### src/rtl/clock_gate_ctrl.sv
// Per-channel clock gating: OFF/WAKE/ON request FSM with idle auto-gating
// and a glitch-free latch-AND gate per channel.
module clock_gate_ctrl #(
  parameter int NUM_CH      = 4,
  parameter int WAKE_CYCLES = 2,
  parameter int IDLE_CYCLES = 16
) (
  input  logic              clk_in,
  input  logic              rst_n,
  input  logic              test_pin,
  input  logic [NUM_CH-1:0] ch_req,
  input  logic [NUM_CH-1:0] ch_busy,
  output logic [NUM_CH-1:0] ch_ack,
  output logic [NUM_CH-1:0] gate_en,
  output logic [NUM_CH-1:0] clk_out
);

  localparam int MAXC = (WAKE_CYCLES > IDLE_CYCLES) ?
                        WAKE_CYCLES : IDLE_CYCLES;
  localparam int CW   = $clog2(MAXC + 1);

  localparam logic [CW-1:0] WAKE_LAST = CW'(WAKE_CYCLES - 1);
  localparam logic [CW-1:0] IDLE_LAST = CW'(IDLE_CYCLES - 1);

  typedef enum logic [1:0] {
    OFF  = 2'd0,
    WAKE = 2'd1,
    ON   = 2'd2
  } state_t;

  for (genvar i = 0; i < NUM_CH; i++) begin : g_ch
    state_t        state;
    state_t        state_nx;
    logic [CW-1:0] cnt;
    logic [CW-1:0] cnt_nx;
    logic          lat;

    always_ff @(posedge clk_in or negedge rst_n) begin
      if (!rst_n) begin
        state <= OFF;
        cnt   <= '0;
      end else begin
        state <= state_nx;
        cnt   <= cnt_nx;
      end
    end

    always_comb begin
      state_nx = state;
      cnt_nx   = cnt;
      case (state)
        OFF: begin
          if (ch_req[i]) begin
            state_nx = WAKE;
            cnt_nx   = '0;
          end
        end
        WAKE: begin
          if (cnt == WAKE_LAST) begin
            state_nx = ON;
            cnt_nx   = '0;
          end else begin
            cnt_nx = cnt + 1'b1;
          end
        end
        ON: begin
          // activity wins over a timeout on the same edge
          if (ch_req[i] | ch_busy[i]) begin
            cnt_nx = '0;
          end else if (cnt == IDLE_LAST) begin
            state_nx = OFF;
            cnt_nx   = '0;
          end else begin
            cnt_nx = cnt + 1'b1;
          end
        end
        default: begin
          state_nx = OFF;
          cnt_nx   = '0;
        end
      endcase
    end

    assign gate_en[i] = (state != OFF);
    assign ch_ack[i]  = (state == ON);

    // reset clears the latch unless test mode needs the clock
    always_latch begin
      if (!rst_n && !test_pin) begin
        lat <= 1'b0;
      end else if (!clk_in) begin
        lat <= gate_en[i] | test_pin;
      end
    end

    assign clk_out[i] = clk_in & lat;
  end

endmodule

### config.mk
export PLATFORM = ihp-sg13g2
export DESIGN_NAME = clock_gate_ctrl
export DESIGN_NICKNAME = d
export VERILOG_FILES = /design/src/rtl/clock_gate_ctrl.sv
export SDC_FILE = /design/constraint.sdc
export NUM_CORES = 1
export LEC_CHECK = 0
export ABC_AREA = 1
export BUFFER_PORTS_ARGS = -buffer_cell sg13g2_buf_2
export CELL_PAD_IN_SITES_DETAIL_PLACEMENT = 1
export CELL_PAD_IN_SITES_GLOBAL_PLACEMENT = 2
export CORE_MARGIN = 20
export CORE_UTILIZATION = 39
export CTS_CLUSTER_DIAMETER = 60
export CTS_CLUSTER_SIZE = 4
export DETAILED_ROUTE_END_ITERATION = 8
export PLACE_DENSITY_LB_ADDON = 0.1
export SETUP_SLACK_MARGIN = 0.3
export SLEW_MARGIN = 20
export SYNTH_ARGS = -nofsm -noshare
export SYNTH_HDL_FRONTEND = slang
export SYNTH_SLANG_ARGS = --single-unit
### constraint.sdc
create_clock -name clk_in -period 2.35 [get_ports clk_in]
set_clock_uncertainty 0.15 [all_clocks]
set_input_delay 0.1175 -clock clk_in [delete_from_list [all_inputs] [get_ports clk_in]]
set_output_delay 0.1175 -clock clk_in [all_outputs]
set_load 0.01 [all_outputs]
==> results.sh, run 1 <==
export IMPL_crit_slowest_cell="dlhq_1"
export IMPL_max_vdd_ir_drop_v=0.00340
export IMPL_ys_warnings_count=1
export IMPL_cp_depth=3
export IMPL_wl_per_cell_um=21.8
export IMPL_dieArea_mm2=0.0167
export IMPL_drive_above_1_share_pct=30.3
export IMPL_grt_pass1_vias=1753
export IMPL_layoutNonFillerInstCount=290
export IMPL_grt_overflow_total=0
export IMPL_worst_pin_slew_ps=248
export IMPL_dpl_hpwl_um=4220
export IMPL_clock_latency_ps=360
export IMPL_ys_seq_elements=32
export IMPL_path_buf_inv=2
export IMPL_rows=22
export IMPL_dp_cells=254
export IMPL_worstPathCellList="nand2_2 -> inv_2 -> buf_2"
export IMPL_drtIter0Drc=55
export IMPL_fin_util_pct=53.5
export IMPL_grt_use_total_pct=5.98
export IMPL_leakage_nw=209
export IMPL_antenna_found_initial=0
export IMPL_clkTransAtPathRegs_ps=30
export IMPL_ant_nets=0
export IMPL_tns_ps=0
export IMPL_via_count=1557
export IMPL_netlist_instances=228
export IMPL_grt_first_pass_wirelength_um=10300
export IMPL_whs_ps=-30.4
export IMPL_syn_area_mm2=0.00312
export IMPL_drv_fanout=0
export IMPL_fin_ws_ps=132
export IMPL_diodes=0
export IMPL_drc=0
export IMPL_floorplan_initialDensity_pct=42.2
export IMPL_rsz0062_at_grt="yes"
export IMPL_holdPathStages=5
export IMPL_die_w_um=129
export IMPL_finalHoldViolCount=1
export IMPL_slew_headroom_pct=90.1
export IMPL_avgSynthCellArea_um2=13.7
export IMPL_n_tap_cell=0
export IMPL_crit_arrival_ps=1950
export IMPL_cts_tree="done"
export IMPL_drv_slew=0
export IMPL_synthesis_nets=239
export IMPL_start_kind="latch"
export IMPL_status="finished with violations"
export IMPL_worstHoldPathType="input pin to clock gate"
export IMPL_portBuffers=22
export IMPL_p_per_area_mw_per_mm2=550
export IMPL_die_y_um=129
export IMPL_nNetsFinal=302
export IMPL_avgViaCountPerCell=5.37
export IMPL_maxCapViolCount=0
export IMPL_grt_max_degree=9
export IMPL_routed_wl_um=6330
export IMPL_syn2layout_area_growth_pct=26.7
export IMPL_gp_congestion=0.468
export IMPL_io_pins=23
export IMPL_cp_max_fo=1
export IMPL_violations="hold timing"
export IMPL_dp_slack_ps=611
export IMPL_dpl_cell_area_mm2=0.00335
export IMPL_reg2regPathDepth=2
export IMPL_final_area_mm2=0.00395
export IMPL_first_pass_iters=4
export IMPL_end_kind="output pin"
export IMPL_setup_viol=0
export IMPL_required_ps=2080
export IMPL_core_area_mm2=0.00738
export IMPL_path_class="latch to output pin"
export IMPL_critical_path_top_delay_family="latches"
export IMPL_synth_cell_types=17
export IMPL_cp_slowest_stage_delay_ps=180
-- timing repair --
item,in CTS,in global routing
setup buffers,0,0
hold endpoints to repair,36,0
hold buffers,14,0
setup endpoints to repair,8,8
gates resized for setup,7,4
pin swaps,4,1
-- final timing paths --
kind,start,endpoint,slack [ps]
max in group asynchronous,rst_n,g_ch[1].cnt[2],910
hold reg to reg,g_ch[2].cnt[2],g_ch[2].cnt[2],170
setup / recovery,g_ch[0].lat,clk_out[0],130
max in group gated,test_pin,clock gate,610
setup reg to reg,g_ch[1].state[0],g_ch[1].lat,640
min in group asynchronous,rst_n,g_ch[0].state[1],40
hold / removal,rst_n,clock gate,-30
min in group clk_in,g_ch[2].cnt[2],g_ch[2].cnt[2],170
-- kinds of logic after synthesis --
| kind of cell | share of synthesized area [%] |
|---|---|
| compound gates | 7.86 |
| latches | 3.96 |
| flops | 44.0 |
| xor+xnor | 2.33 |
| buf+inv | 7.39 |
| simple gates | 34.5 |
-- per-stage QoR --
| step | total power, mW | hold slack (ps) |
|---|---|---|
| 6_report | 2.17 | -30.4 |
| 5_1_grt | 2.33 | 49.1 |
| 4_1_cts | 2.14 | 16.1 |
| 3_5_place_dp | 1.56 | -1150 |
| 3_3_place_gp | 1.56 | -1150 |
| 2_1_floorplan | 1.37 | -1210 |
-- sequential cells by signal, summed over array words and instances (netlist names) --
signal / cells
g_ch.lat: 4
g_ch.state: 8
g_ch.cnt: 20
-- power breakdown --
group / switching [mW] / total [mW] / internal [mW]
Sequential: 0.0810 / 0.955 / 0.874
Clock: 0.260 / 0.671 / 0.411
Combinational: 0.328 / 0.545 / 0.218
-- placed cells by master (no fill, tap or decap), types with 8 or more instances in the layout --
cell	synthesis	routed
a21oi_1	14	14
buf_2	0	19
buf_4	0	21
dfrbpq_1	28	28
dlygate4sd3_1	0	14
inv_1	37	34
inv_2	4	8
nand2_1	40	36
nand2_2	19	23
nand3_1	16	16
nor2_1	24	24
nor2_2	12	12
o21ai_1	13	13
-- cell type report --
cell class / count / area (um^2)
fillers: 532 / 3430
clock inverters: 5 / 34.5
inverters: 37 / 209
flip-flops and latches: 32 / 1500
multi-input cells: 155 / 1410
clock buffers: 25 / 385
repair buffers: 36 / 421
-- Yosys cell counts --
| master | instances | area share (%) |
|---|---|---|
| o21ai_1 | 13 | 3.8 |
| nand2_1 | 40 | 9.3 |
| xor2_1 | 4 | 1.9 |
| nor3_1 | 2 | 0.58 |
| nand3_1 | 16 | 4.7 |
| nor2_2 | 12 | 4.2 |
| inv_1 | 37 | 6.5 |
| nand4_1 | 2 | 0.70 |
| dlhq_1 | 4 | 4.0 |
| dfrbpq_1 | 28 | 44 |
| nor3_2 | 2 | 1.0 |
| xnor2_1 | 1 | 0.47 |
| inv_2 | 4 | 0.93 |
| nor2b_1 | 6 | 1.7 |
| nand2_2 | 19 | 6.6 |
| a21oi_1 | 14 | 4.1 |
| nor2_1 | 24 | 5.6 |
-- per-layer routing --
layer | global-route usage (%) | wire [um]
Metal5 | 0 | 0
Metal3 | 9.59 | 2800
Metal4 | 0.114 | 86
Metal2 | 14.8 | 3450
-- worst reg2reg max path: stages (launching register included) --
cell and delay (ps):
dfrbpq_1 220, nor2_2 110, o21ai_1 70
Note: power is estimated with default switching activity, not from simulation.
==> inputs of run 2 (changes only) <==
Settings changed: SETUP_SLACK_MARGIN 0.3 to 0.2.
==> results.sh, run 2 (synthesis gave the netlist of run 1 again) <==
export IMPL_status="finished with violations"
export IMPL_violations="hold timing"
export IMPL_core_area_mm2=0.00738
export IMPL_crit_slowest_cell="dlhq_1"
export IMPL_via_count=1579
export IMPL_n_tap_cell=0
export IMPL_top_regs="g_ch.cnt x20, g_ch.state x8, g_ch.lat x4"
export IMPL_die_y_um=129
export IMPL_tns_ps=0
export IMPL_whs_ps=-29.5
export IMPL_required_ps=2080
export IMPL_top_register="g_ch.cnt"
export IMPL_maxCapViolCount=0
export IMPL_cp_max_fo=1
export IMPL_clock_latency_ps=360
export IMPL_drtIter0Drc=31
export IMPL_cp_depth=3
export IMPL_max_vdd_ir_drop_v=0.00340
export IMPL_final_common_cell="nand2_1"
export IMPL_grt_max_degree=9
export IMPL_dpl_hpwl_um=4220
export IMPL_path_class="latch to output pin"
export IMPL_nNetsFinal=302
export IMPL_clkTransAtPathRegs_ps=30
export IMPL_start_kind="latch"
export IMPL_holdPathStages=5
export IMPL_leakage_nw=210
export IMPL_grt_pass1_vias=1769
export IMPL_floorplan_initialDensity_pct=42.2
export IMPL_setup_viol=0
export IMPL_routed_wl_um=6220
export IMPL_cts_tree="done"
export IMPL_antenna_found_initial=0
export IMPL_cp_slowest_stage_delay_ps=180
export IMPL_dieArea_mm2=0.0167
export IMPL_rows=22
export IMPL_crit_arrival_ps=1950
export IMPL_largest_reg_flops=20
export IMPL_wl_per_cell_um=21.4
export IMPL_grt_use_total_pct=5.96
export IMPL_layout_common_cells="nand2_1 (36), inv_1 (34), dfrbpq_1 (28), nor2_1 (24), nand2_2 (23)"
export IMPL_critical_path_top_delay_family="latches"
export IMPL_totalPowerFinal_mw=2.17
export IMPL_slew_headroom_pct=90.1
export IMPL_worstHoldPathType="input pin to clock gate"
export IMPL_portBuffers=22
export IMPL_path_buf_inv=2
export IMPL_fillers=527
export IMPL_grt_first_pass_wirelength_um=10300
export IMPL_rsz0062_at_grt="yes"
export IMPL_drv_slew=0
export IMPL_io_pins=23
export IMPL_diodes=0
export IMPL_first_pass_iters=3
export IMPL_drv_fanout=0
export IMPL_grt_overflow_total=0
export IMPL_end_kind="output pin"
export IMPL_p_per_area_mw_per_mm2=549
export IMPL_worst_pin_slew_ps=248
export IMPL_finalHoldViolCount=1
export IMPL_worstPathCellList="nand2_2 -> inv_2 -> buf_2"
export IMPL_reg2regPathDepth=2
export IMPL_syn2layout_area_growth_pct=26.7
export IMPL_drive_above_1_share_pct=30.3
export IMPL_drc=0
export IMPL_ant_nets=0
export IMPL_die_w_um=129
export IMPL_avgViaCountPerCell=5.44
export IMPL_gp_congestion=0.468
run 2: cell counts in the layout (fill, tap and decap cells not counted):
Identical to the previous run, type by type.
run 2: final cells by class:
type | instances | area [um^2] | area share [%]
Clock buffer | 25 | 385 | 9.74
Clock inverter | 5 | 34.5 | 0.873
Inverter | 37 | 209 | 5.28
Multi-Input combinational cell | 155 | 1410 | 35.6
Sequential cell | 32 | 1500 | 37.9
Timing Repair Buffer | 36 | 421 | 10.7
run 2: power by group:
group	switching, mW	internal [mW]
clock network	0.260	0.412
logic	0.326	0.218
registers	0.0798	0.874
run 2: repair_timing:
action,in CTS,in global routing
hold buffers,14,0
gates resized for setup,7,4
setup buffers,0,0
setup endpoints to repair,8,8
hold endpoints to repair,36,0
pin swaps,4,0
run 2: final timing paths:
| check | start | endpoint | slack [ps] |
|---|---|---|---|
| max | g_ch[0].lat | clk_out[0] | 130 |
| min | rst_n | clock gate | -30 |
| max reg2reg | g_ch[3].state[0] | g_ch[3].lat | 640 |
| min reg2reg | g_ch[2].cnt[2] | g_ch[2].cnt[2] | 170 |
| max in group gated | test_pin | clock gate | 610 |
| max in group asynchronous | rst_n | g_ch[1].cnt[2] | 910 |
| min in group asynchronous | rst_n | g_ch[2].cnt[1] | 40 |
| min in group clk_in | g_ch[2].cnt[2] | g_ch[2].cnt[2] | 170 |
run 2: worst min-delay path: stages:
cell           delay, ps
buf_2                 60
dlygate4sd3_1        450
buf_1                180
dlygate4sd3_1        430
buf_1                200
run 2: layer usage:
layer | track usage [%] | vias to the layer above | wire [um] | part of all wire (%)
Metal5 | 0 | - | 0 | 0
Metal1 | - | 851 | - | -
Metal4 | 0.200 | 0 | 94 | 1.5
Metal3 | 9.72 | 10 | 2870 | 46
Metal2 | 14.5 | 718 | 3250 | 52
run 2: per-stage QoR:
| stage | instances | setup WS (ps) | hold WS [ps] | instance area [um^2] | utilization (%) |
|---|---|---|---|---|---|
| finish | 290 | 132 | -29.5 | 3950 | 53.5 |
| global route | 290 | 67.8 | 43.9 | 3950 | 53.5 |
| CTS | 290 | 157 | 16.1 | 3920 | 53.0 |
| detailed placement | 254 | 611 | -1150 | 3350 | 45.3 |
| global placement | 254 | 614 | -1150 | 3350 | 45.3 |
| floorplan | 228 | 664 | -1210 | 3120 | - |
